## src/rtl/ttt_pkg.sv

```systemverilog
`default_nettype none
// ============================================================================
// Module   : ttt_pkg
// Brief    : Shared encodings, board type and win-line table for tic-tac-toe
// Revision : 1.0 - initial release
// ============================================================================
package ttt_pkg;

    localparam logic [1:0] CELL_EMPTY = 2'b00;
    localparam logic [1:0] CELL_X     = 2'b01;
    localparam logic [1:0] CELL_O     = 2'b10;

    localparam logic [1:0] S_WAIT = 2'b00;
    localparam logic [1:0] S_USER = 2'b01;
    localparam logic [1:0] S_CPU  = 2'b10;
    localparam logic [1:0] S_OVER = 2'b11;

    typedef logic [8:0][1:0] board_t;

    // Line n occupies c_win_lines[n]; rows, then columns, then diagonals
    localparam logic [7:0][2:0][3:0] c_win_lines = {
        4'd2, 4'd4, 4'd6,
        4'd0, 4'd4, 4'd8,
        4'd2, 4'd5, 4'd8,
        4'd1, 4'd4, 4'd7,
        4'd0, 4'd3, 4'd6,
        4'd6, 4'd7, 4'd8,
        4'd3, 4'd4, 4'd5,
        4'd0, 4'd1, 4'd2
    };

    typedef enum logic [2:0] {
        ST_IDLE  = 3'd0,
        ST_USER  = 3'd1,
        ST_CPU   = 3'd2,
        ST_CHECK = 3'd3,
        ST_OVER  = 3'd4
    } ctrl_state_t;

    function automatic logic [1:0] other_symbol(input logic [1:0] sym);
        return (sym == CELL_X) ? CELL_O : CELL_X;
    endfunction

endpackage
`default_nettype wire

```

## src/rtl/game_controller_if.sv

```systemverilog
`default_nettype none
// ============================================================================
// Module   : game_controller_if
// Brief    : Player handshake and board bus around the game controller
// Revision : 1.0 - initial release
// ============================================================================
interface game_controller_if;
    import ttt_pkg::*;

    logic         start;
    logic         user_first;
    logic         user_indicator;
    logic         user_done;
    board_t       vector_after_user;
    logic         cpu_done;
    board_t       vector_after_cpu;
    board_t       main_vector;
    logic [1:0]   state;
    logic [1:0]   winner;
    logic         game_over;
    logic [3:0]   move_count;
    logic         illegal_move;

    modport slave (
        input  start, user_first, user_indicator,
        input  user_done, vector_after_user, cpu_done, vector_after_cpu,
        output main_vector, state, winner, game_over, move_count, illegal_move
    );

    modport master (
        output start, user_first, user_indicator,
        output user_done, vector_after_user, cpu_done, vector_after_cpu,
        input  main_vector, state, winner, game_over, move_count, illegal_move
    );

endinterface
`default_nettype wire

```

## src/rtl/board_judge.sv

```systemverilog
`default_nettype none
// ============================================================================
// Module   : board_judge
// Brief    : Combinational win / full detection on a committed board
// Revision : 1.0 - initial release
// ============================================================================
module board_judge
    import ttt_pkg::*;
(
    input  board_t     board,
    input  logic [3:0] move_count,
    output logic       win,
    output logic [1:0] win_symbol,
    output logic       full
);

    logic [7:0]      w_line_hit;
    logic [7:0][1:0] w_line_sym;

    genvar gi;
    generate
        for (gi = 0; gi < 8; gi++) begin : g_line
            logic [1:0] w_a;
            logic [1:0] w_b;
            logic [1:0] w_c;
            assign w_a = board[c_win_lines[gi][0]];
            assign w_b = board[c_win_lines[gi][1]];
            assign w_c = board[c_win_lines[gi][2]];
            assign w_line_hit[gi] = (w_a != CELL_EMPTY) && (w_a == w_b) && (w_a == w_c);
            assign w_line_sym[gi] = w_a;
        end
    endgenerate

    always_comb begin
        win        = |w_line_hit;
        win_symbol = CELL_EMPTY;
        for (int i = 7; i >= 0; i--) begin
            if (w_line_hit[i]) begin
                win_symbol = w_line_sym[i];
            end
        end
    end

    assign full = (move_count >= 4'd9);

endmodule
`default_nettype wire

```

## src/rtl/game_controller.sv

```systemverilog
`default_nettype none
// ============================================================================
// Module   : game_controller
// Brief    : Tic-tac-toe turn scheduler, move validator and board owner
// Revision : 1.0 - initial release
// ============================================================================
module game_controller
    import ttt_pkg::*;
#(
    parameter int MOVE_TIMEOUT = 0
) (
    input  logic             clk,
    input  logic             rst_n,
    game_controller_if.slave bus
);

    ctrl_state_t r_state;
    ctrl_state_t w_state_next;

    board_t     r_board;
    logic [3:0] r_move_count;
    logic [1:0] r_winner;
    logic [1:0] r_user_sym;
    logic       r_illegal;
    logic       r_last_user;

    logic       w_in_turn;
    logic       w_expire;
    logic       w_mover_done;
    board_t     w_prop;
    logic [1:0] w_mover_sym;
    logic [3:0] w_diff_cnt;
    logic       w_diff_ok;
    logic       w_legal;
    logic       w_commit;
    logic       w_illegal;
    logic       w_new_game;
    logic       w_end_game;
    logic       w_win;
    logic [1:0] w_win_symbol;
    logic       w_full;
    logic [1:0] w_state_code;

    assign w_in_turn = (r_state == ST_USER) || (r_state == ST_CPU);

    always_comb begin
        w_mover_done = 1'b0;
        w_prop       = bus.vector_after_cpu;
        w_mover_sym  = other_symbol(r_user_sym);
        if (r_state == ST_USER) begin
            w_mover_done = bus.user_done;
            w_prop       = bus.vector_after_user;
            w_mover_sym  = r_user_sym;
        end else if (r_state == ST_CPU) begin
            w_mover_done = bus.cpu_done;
        end
    end

    // Legal means exactly one changed cell, previously empty, now the mover's symbol
    always_comb begin
        w_diff_cnt = 4'd0;
        w_diff_ok  = 1'b1;
        for (int i = 0; i < 9; i++) begin
            if (w_prop[i] != r_board[i]) begin
                w_diff_cnt = w_diff_cnt + 4'd1;
                if ((r_board[i] != CELL_EMPTY) || (w_prop[i] != w_mover_sym)) begin
                    w_diff_ok = 1'b0;
                end
            end
        end
        w_legal = (w_diff_cnt == 4'd1) && w_diff_ok;
    end

    board_judge u_board_judge (
        .board      (r_board),
        .move_count (r_move_count),
        .win        (w_win),
        .win_symbol (w_win_symbol),
        .full       (w_full)
    );

    always_ff @(posedge clk or negedge rst_n) begin
        if (!rst_n) begin
            r_state <= ST_IDLE;
        end else begin
            r_state <= w_state_next;
        end
    end

    always_comb begin
        w_state_next = r_state;
        w_commit     = 1'b0;
        w_illegal    = 1'b0;
        w_new_game   = 1'b0;
        w_end_game   = 1'b0;
        case (r_state)
            ST_IDLE, ST_OVER: begin
                if (bus.start) begin
                    w_new_game   = 1'b1;
                    w_state_next = bus.user_first ? ST_USER : ST_CPU;
                end
            end
            ST_USER, ST_CPU: begin
                // A done flag wins over a timeout expiring on the same edge
                if (w_mover_done) begin
                    if (w_legal) begin
                        w_commit     = 1'b1;
                        w_state_next = ST_CHECK;
                    end else begin
                        w_illegal = 1'b1;
                    end
                end else if (w_expire) begin
                    w_state_next = (r_state == ST_USER) ? ST_CPU : ST_USER;
                end
            end
            ST_CHECK: begin
                if (w_win || w_full) begin
                    w_end_game   = 1'b1;
                    w_state_next = ST_OVER;
                end else begin
                    w_state_next = r_last_user ? ST_CPU : ST_USER;
                end
            end
            default: begin
                w_state_next = ST_IDLE;
            end
        endcase
    end

    always_ff @(posedge clk or negedge rst_n) begin
        if (!rst_n) begin
            r_board      <= '0;
            r_move_count <= 4'd0;
            r_winner     <= CELL_EMPTY;
            r_user_sym   <= CELL_X;
            r_illegal    <= 1'b0;
            r_last_user  <= 1'b0;
        end else begin
            r_illegal <= w_illegal;
            if (w_new_game) begin
                r_board      <= '0;
                r_move_count <= 4'd0;
                r_winner     <= CELL_EMPTY;
                r_user_sym   <= bus.user_indicator ? CELL_X : CELL_O;
            end
            if (w_commit) begin
                r_board      <= w_prop;
                r_move_count <= (r_move_count == 4'd9) ? 4'd9 : r_move_count + 4'd1;
                r_last_user  <= (r_state == ST_USER);
            end
            if (w_end_game) begin
                r_winner <= w_win ? w_win_symbol : CELL_EMPTY;
            end
        end
    end

    generate
        if (MOVE_TIMEOUT > 0) begin : g_timeout
            localparam int c_tw = (MOVE_TIMEOUT > 1) ? $clog2(MOVE_TIMEOUT) : 1;
            logic [c_tw-1:0] r_tmo_cnt;

            // Holds across rejected moves; clears whenever the state changes
            always_ff @(posedge clk or negedge rst_n) begin
                if (!rst_n) begin
                    r_tmo_cnt <= '0;
                end else if (w_in_turn && (w_state_next == r_state)) begin
                    r_tmo_cnt <= r_tmo_cnt + 1'b1;
                end else begin
                    r_tmo_cnt <= '0;
                end
            end

            assign w_expire = w_in_turn && (r_tmo_cnt == c_tw'(MOVE_TIMEOUT - 1));
        end else begin : g_no_timeout
            assign w_expire = 1'b0;
        end
    endgenerate

    always_comb begin
        case (r_state)
            ST_USER: w_state_code = S_USER;
            ST_CPU:  w_state_code = S_CPU;
            ST_OVER: w_state_code = S_OVER;
            default: w_state_code = S_WAIT;
        endcase
    end

    assign bus.main_vector  = r_board;
    assign bus.state        = w_state_code;
    assign bus.winner       = r_winner;
    assign bus.game_over    = (r_state == ST_OVER);
    assign bus.move_count   = r_move_count;
    assign bus.illegal_move = r_illegal;

endmodule
`default_nettype wire

```

## src/flat_wrapper.sv

```systemverilog
// flat-port wrapper written by rule: the top's interface ports become plain ports
module game_controller_flat import ttt_pkg::*;
#(
    parameter int MOVE_TIMEOUT = 0
)
  (clk, rst_n, bus_start, bus_user_first, bus_user_indicator, bus_user_done, bus_vector_after_user, bus_cpu_done, bus_vector_after_cpu, bus_main_vector, bus_state, bus_winner, bus_game_over, bus_move_count, bus_illegal_move);
  game_controller_if bus_i ();
  input  logic clk;
  input  logic rst_n;
  input wire logic [$bits(bus_i.start)-1:0] bus_start;
  input wire logic [$bits(bus_i.user_first)-1:0] bus_user_first;
  input wire logic [$bits(bus_i.user_indicator)-1:0] bus_user_indicator;
  input wire logic [$bits(bus_i.user_done)-1:0] bus_user_done;
  input wire logic [$bits(bus_i.vector_after_user)-1:0] bus_vector_after_user;
  input wire logic [$bits(bus_i.cpu_done)-1:0] bus_cpu_done;
  input wire logic [$bits(bus_i.vector_after_cpu)-1:0] bus_vector_after_cpu;
  output wire logic [$bits(bus_i.main_vector)-1:0] bus_main_vector;
  output wire logic [$bits(bus_i.state)-1:0] bus_state;
  output wire logic [$bits(bus_i.winner)-1:0] bus_winner;
  output wire logic [$bits(bus_i.game_over)-1:0] bus_game_over;
  output wire logic [$bits(bus_i.move_count)-1:0] bus_move_count;
  output wire logic [$bits(bus_i.illegal_move)-1:0] bus_illegal_move;
  assign bus_i.start = bus_start;
  assign bus_i.user_first = bus_user_first;
  assign bus_i.user_indicator = bus_user_indicator;
  assign bus_i.user_done = bus_user_done;
  assign bus_i.vector_after_user = bus_vector_after_user;
  assign bus_i.cpu_done = bus_cpu_done;
  assign bus_i.vector_after_cpu = bus_vector_after_cpu;
  assign bus_main_vector = bus_i.main_vector;
  assign bus_state = bus_i.state;
  assign bus_winner = bus_i.winner;
  assign bus_game_over = bus_i.game_over;
  assign bus_move_count = bus_i.move_count;
  assign bus_illegal_move = bus_i.illegal_move;
  game_controller #(.MOVE_TIMEOUT(MOVE_TIMEOUT)) u_core (.clk(clk), .rst_n(rst_n), .bus(bus_i));
endmodule
```

## config.mk

```make
export PLATFORM = asap7
export DESIGN_NAME = game_controller_flat
export DESIGN_NICKNAME = d
export VERILOG_FILES = /design/src/rtl/ttt_pkg.sv /design/src/rtl/game_controller_if.sv /design/src/rtl/board_judge.sv /design/src/rtl/game_controller.sv /design/src/flat_wrapper.sv
export SDC_FILE = /design/constraint.sdc
export NUM_CORES = 1
export LEC_CHECK = 0
export BUFFER_PORTS_ARGS = -buffer_cell BUFx2_ASAP7_75t_R
export CAP_MARGIN = 20
export CORE_MARGIN = 1.5
export CORE_UTILIZATION = 25
export CORNER = WC
export CTS_BUF_LIST = BUFx16f_ASAP7_75t_R
export CTS_CLUSTER_DIAMETER = 30
export DETAILED_ROUTE_END_ITERATION = 8
export SYNTH_ARGS = -nofsm -noshare
export SYNTH_HDL_FRONTEND = slang
export SYNTH_SLANG_ARGS = --single-unit
```

## constraint.sdc

```tcl
# times in ps, capacitances in fF
create_clock -name clk -period 831 [get_ports clk]
set_input_delay 41.55 -clock clk [delete_from_list [all_inputs] [get_ports clk]]
set_output_delay 41.55 -clock clk [all_outputs]
set_load 2 [all_outputs]
```

==> results.json, run 1 <==
{
  "critPathBufInv": 0,
  "ctsHoldBuffers": 0,
  "nets": 724,
  "crit_path_top_delay_cell": "DFFASRHQNx1",
  "via_per_inst": 7.774,
  "cts_tree": "done",
  "syn_avg_cell_area_um2": 0.1132,
  "path_class": "flip-flop to flip-flop",
  "ys_top_cells_by_count": "INVx1, AND4x1, OR3x1, AO21x1, BUFx2",
  "n_fill_cell": 1330,
  "yosysWarnings": 1,
  "dieWidth_um": 19.41,
  "path_common_cell": "OR4x1",
  "post-cts-setup-buffers": 0,
  "place_ws_ps": 38.60,
  "h-tree-depth": 2,
  "clockBufferDepth": 2,
  "finalCriticalPeriod_ps": 795.9,
  "yosysTopAreaCell": "DFFASRHQNx1",
  "vias": 6235,
  "portBuffers": 70,
  "rows": 60,
  "crit_family": "simple AND/OR/NAND/NOR gates",
  "ys_seq_elements": 31,
  "drt_iter0_drc": 202,
  "tns_ps": 0,
  "core_area_um2": 265.1,
  "first_pass_iters": 3,
  "fin_skew_ps": 4.607,
  "hold_class": "input port to flip-flop",
  "drc_errors": 0,
  "whs_ps": 22.39,
  "start_util_pct": 25.41,
  "slowest_delay_ps": 119,
  "dp_hpwl_um": 1557,
  "worstSetupEndpointType": "flip-flop",
  "path_depth": 9,
  "cp.arrival_ps": 817,
  "path_max_fanout": 25,
  "grt_pass1_vias": 5354,
  "ant_nets": 0,
  "path_cells": "NAND2x2 -> OA21x2 -> NOR3x1 -> OR4x1 -> AO33x2 -> AO221x1 -> OR4x1 -> OR3x2 -> NAND2x1",
  "num_io_pins": 71,
  "syn_inst": 595,
  "dieArea_um2": 376.9,
  "wire_per_inst_um": 2.498,
  "routabilityCongestion": 0.5759,
  "r2r_cells": 9,
  "max-slew-margin-rel_pct": 23.48,
  "synth-seq-area-share_pct": 17.45,
  "grt_max_degree": 54,
  "async_reset_ff_share_pct": 100.0,
  "clk_pin_slew_worst_paths_ps": 17,
  "min_path_cells": 3,
  "p_total_uw": 498.7,
  "cts_resized": 0,
  "hold_violations": 0,
  "cellPowerDensity_nw_per_um2": 6457,
  "crit_required_ps": 852,
  "fin_ws_ps": 35.11,
  "layout-drive-gt1-share_pct": 34.75,
  "maxCapViolCount": 0,
  "max_clock_freq_ghz": 1.256,
  "grt_usage_pct": 6.102,
  "vdd_drop_max_mv": 1.810,
  "yosys.area.top_type_share_pct": 17.45,
  "synth_cell_type_count": 41,
  "status": "completed",
  "routed_wl_um": 2003,
  "diodes": 0,
  "maxSlewViolCount": 0,
  "clock_latency_ps": 58,
  "period_share_pct": 95.78,
  "netlist_top_cells_area": "DFFASRHQNx1, AND4x1, OR3x1",
  "clockRootBuffer": "BUFx16f",
  "ys.flop_type": "DFFASRHQNx1",
  "tightest_slew_ps": 244.9,
  "cts_sinks": 31,
  "area_growth_pct": 14.65,
  "die_h_um": 19.41,
  "setup_viol": 0,
  "synth_area_um2": 67.36,
  "cp-start-kind": "flip-flop",
  "cts_inserted_buffers": 5,
  "rsz0062_at_grt": "no",
  "r2r_setup_slack_ps": 35,
  "synth_most_common_cell": "INVx1",
  "overflow": 0,
  "grt_first_pass_wirelength_um": 2983,
  "leakagePower_nw": 944.0
}
-- worst reg2reg max path, delay by kind of cell, from the launching register on --
kind               cells  stage delay (ps)
AOI/OAI and AO/OA      3              212
DFF                    1              119
and+or+nand+nor        6              430
-- metrics by stage --
step                util, %  std cells  instance area [um2]
floorplan                 -        625                68.67
global route          29.14        802                77.23
global placement      28.48        794                75.48
CTS                   29.14        802                77.23
finish                29.14        802                77.23
detailed placement    28.48        794                75.48
-- layout make-up --
cell class	count	area (um2)	share of cell area, %
multi-input cells	458	48.99	63.43
flip-flops and latches	31	11.75	15.22
repair buffers	100	7.494	9.704
well taps	120	3.499	4.531
inverters	54	2.391	3.096
clock buffers	5	1.604	2.077
tie cells	31	1.356	1.756
clock inverters	3	0.1458	0.1888
-- per-layer routing --
metal	routed length [um]	track usage, %	vias up
M7	0	0	-
M6	0	0	0
M5	66	1.492	0
M4	172	1.501	56
M3	954	11.91	351
M2	810	14.73	3488
M1	-	-	2340
-- cells in the final DEF (no fill, tap or decap), drive strengths merged --
cell type,n
AND2,19
AND3,35
AND4,49
AND5,8
AO21,47
AO211,11
AO22,2
AO221,9
AO33,1
AOI21,11
AOI211,5
AOI221,1
BUF,105
DFFASRHQN,31
INV,57
MAJ,1
NAND2,30
NAND3,8
NOR2,36
NOR3,12
OA21,36
OA211,25
OA22,5
OA31,3
OAI21,12
OAI22,1
OR2,16
OR3,45
OR4,24
OR5,2
TIEHI,31
XNOR2,2
XOR2,2
-- flip-flops by register name (all words and copies together), names as in the netlist --
register,flops
u_core.r_state,3
u_core.bus.winner,2
u_core.bus.main_vector,18
u_core.bus.illegal_move,1
u_core.r_last_user,1
u_core.r_user_sym,2
u_core.bus.move_count,4
-- final timing paths --
kind,start,end
min in group asynchronous,rst_n,u_core.r_state[0]
setup / recovery,u_core.r_state[1],u_core.r_state[0]
max in group asynchronous,rst_n,u_core.r_user_sym[0]
hold / removal,bus_user_indicator,u_core.r_user_sym[1]
setup reg to reg,u_core.r_state[1],u_core.r_state[0]
hold reg to reg,u_core.r_last_user,u_core.r_last_user
-- logic make-up after synthesis --
group	synth area share [%]
XOR/XNOR	0.9524
other	0.06494
AO/OA/AOI/OAI	30.22
adder cells (fa/ha/maj)	0.1948
buffers and inverters	9.762
AND/OR/NAND/NOR	41.36
flip-flops	17.45
-- report_power, final --
part	leakage, nW	total (mW)	switching, mW	internal (mW)
clock	36.8	0.0499	0.0169	0.0329
sequential	90.2	0.0866	0.0293	0.0572
combinational	817	0.362	0.195	0.167
Power figures use the tool's default switching activity.
==> inputs of run 2 (changes only) <==
Settings changed: BUFFER_PORTS_ARGS -buffer_cell BUFx2_ASAP7_75t_R to unset, DONT_BUFFER_PORTS set to 1.
==> results.json, run 2 (same netlist as run 1, synthesis figures left out) <==
{
  "grt_util_m2_pct": 14.73,
  "max-slew-margin-rel_pct": 22.75,
  "via_per_inst": 8.028,
  "rows": 60,
  "drt_iter0_drc": 117,
  "dieArea_um2": 376.9,
  "worstSetupEndpointType": "flip-flop",
  "grt_max_degree": 54,
  "diodes": 0,
  "m3_usage_pct": 11.81,
  "start_util_pct": 25.41,
  "area_growth_pct": 7.618,
  "overflow": 0,
  "routabilityCongestion": 0.5692,
  "grt_usage_pct": 6.233,
  "vias": 5917,
  "clockRootBuffer": "BUFx16f",
  "path_max_fanout": 18,
  "path_class": "flip-flop to flip-flop",
  "hold_class": "input port to flip-flop",
  "postLayoutCellArea_um2": 72.49,
  "routed_wl_um": 2016,
  "hold_violations": 0,
  "finalCriticalPeriod_ps": 799.2,
  "max_clock_freq_ghz": 1.251,
  "wire_per_inst_um": 2.735,
  "h-tree-depth": 2,
  "status": "completed",
  "grt_first_pass_wirelength_um": 2980,
  "dpl-instance-area_um2": 70.60,
  "grt-busiest-layer": "M2",
  "clockBufferDepth": 2,
  "cts_resized": 0,
  "grt_pass1_vias": 4995,
  "layout-drive-gt1-share_pct": 27.88,
  "final_common_cell": "INVx1",
  "post-cts-setup-buffers": 0,
  "maxCapViolCount": 0,
  "first_pass_iters": 4,
  "core_area_um2": 265.1,
  "leakagePower_nw": 867.1,
  "maxSlewViolCount": 0,
  "clock_latency_ps": 56,
  "setup_viol": 0,
  "fin_skew_ps": 3.385,
  "cts_tree": "done",
  "dieWidth_um": 19.41,
  "period_share_pct": 96.17,
  "cellPowerDensity_nw_per_um2": 6692,
  "ctsHoldBuffers": 2,
  "largest_reg_flops": 18,
  "drc_errors": 0,
  "place_ws_ps": 44.61,
  "tightest_slew_ps": 247.2,
  "ant_nets": 0,
  "num_io_pins": 71,
  "fin_ws_ps": 31.84,
  "crit_required_ps": 855,
  "portBuffers": 0,
  "rsz0062_at_grt": "no",
  "tns_ps": 0,
  "cts_sinks": 31,
  "vdd_drop_max_mv": 1.784,
  "nets": 659,
  "cts_inserted_buffers": 5,
  "layout_common_cells": "INVx1, AND4x1, OR3x1",
  "clk_pin_slew_worst_paths_ps": 15,
  "cp-start-kind": "flip-flop",
  "die_h_um": 19.41,
  "cp.arrival_ps": 824,
  "gr-usage-m4_pct": 2.201,
  "dp_hpwl_um": 1598
}
==> run 2: changes by cell type in the layout (fill, tap and decap cells not counted) <==
cell   previous run  this run
BUFx2            96        29
BUFx5             1         0
BUFx3             1         4
==> run 2: stage by stage <==
stage                     instances  power, mW  utilization (%)  hold WS [ps]
final                           737     0.4851            27.35         7.813
after global routing            737     0.5071            27.35         8.973
after detailed placement        727     0.4345            26.63         5.965
after floorplan                 625     0.3934                -        -1.292
after CTS                       737     0.4854            27.35         7.996
after global placement          727     0.4332            26.63         5.627
==> run 2: final timing paths <==
| kind | start | to | slack (ps) | cells after the start |
|---|---|---|---|---|
| worst max-delay path | u_core.bus.main_vector[5] | u_core.bus.main_vector[10] | 32 | 10 |
| worst min-delay path | bus_start | u_core.r_state[2] | 8 | 2 |
| worst max register to register | u_core.bus.main_vector[5] | u_core.bus.main_vector[10] | 32 | 10 |
| worst min register to register | u_core.r_last_user | u_core.r_last_user | 90 | 1 |
| max in group asynchronous | rst_n | u_core.r_user_sym[0] | 699 | 1 |
| min in group asynchronous | rst_n | u_core.bus.main_vector[3] | 34 | 1 |
==> run 2: final cells by class <==
type | count | area (um2)
flip-flops and latches | 31 | 11.75
clock inverters | 3 | 0.1458
inverters | 54 | 2.391
clock buffers | 5 | 1.604
fillers | 1283 | 192.6
well taps | 120 | 3.499
tie cells | 31 | 1.356
multi-input cells | 458 | 48.99
repair buffers | 35 | 2.756
==> run 2: worst max-delay path, cell delays in order, from the launching register on <==
cell,delay (ps)
DFFASRHQNx1,132
INVx1,83
OA211x2,86
OR4x1,62
AO221x1,66
NAND2x1,35
XNOR2x2,63
AOI211x1,70
BUFx3,80
AND4x1,58
AO21x2,27
==> run 2: metal layers <==
layer,wire [um],vias up
M6,0,0
M5,78,0
M2,769,3271
M7,0,-
M4,237,50
M3,931,386
M1,-,2210
==> run 2: power by group <==
| part | internal, mW | switching [mW] | total, mW |
|---|---|---|---|
| sequential | 0.0572 | 0.0249 | 0.0821 |
| clock | 0.0329 | 0.0165 | 0.0495 |
| combinational | 0.157 | 0.196 | 0.353 |
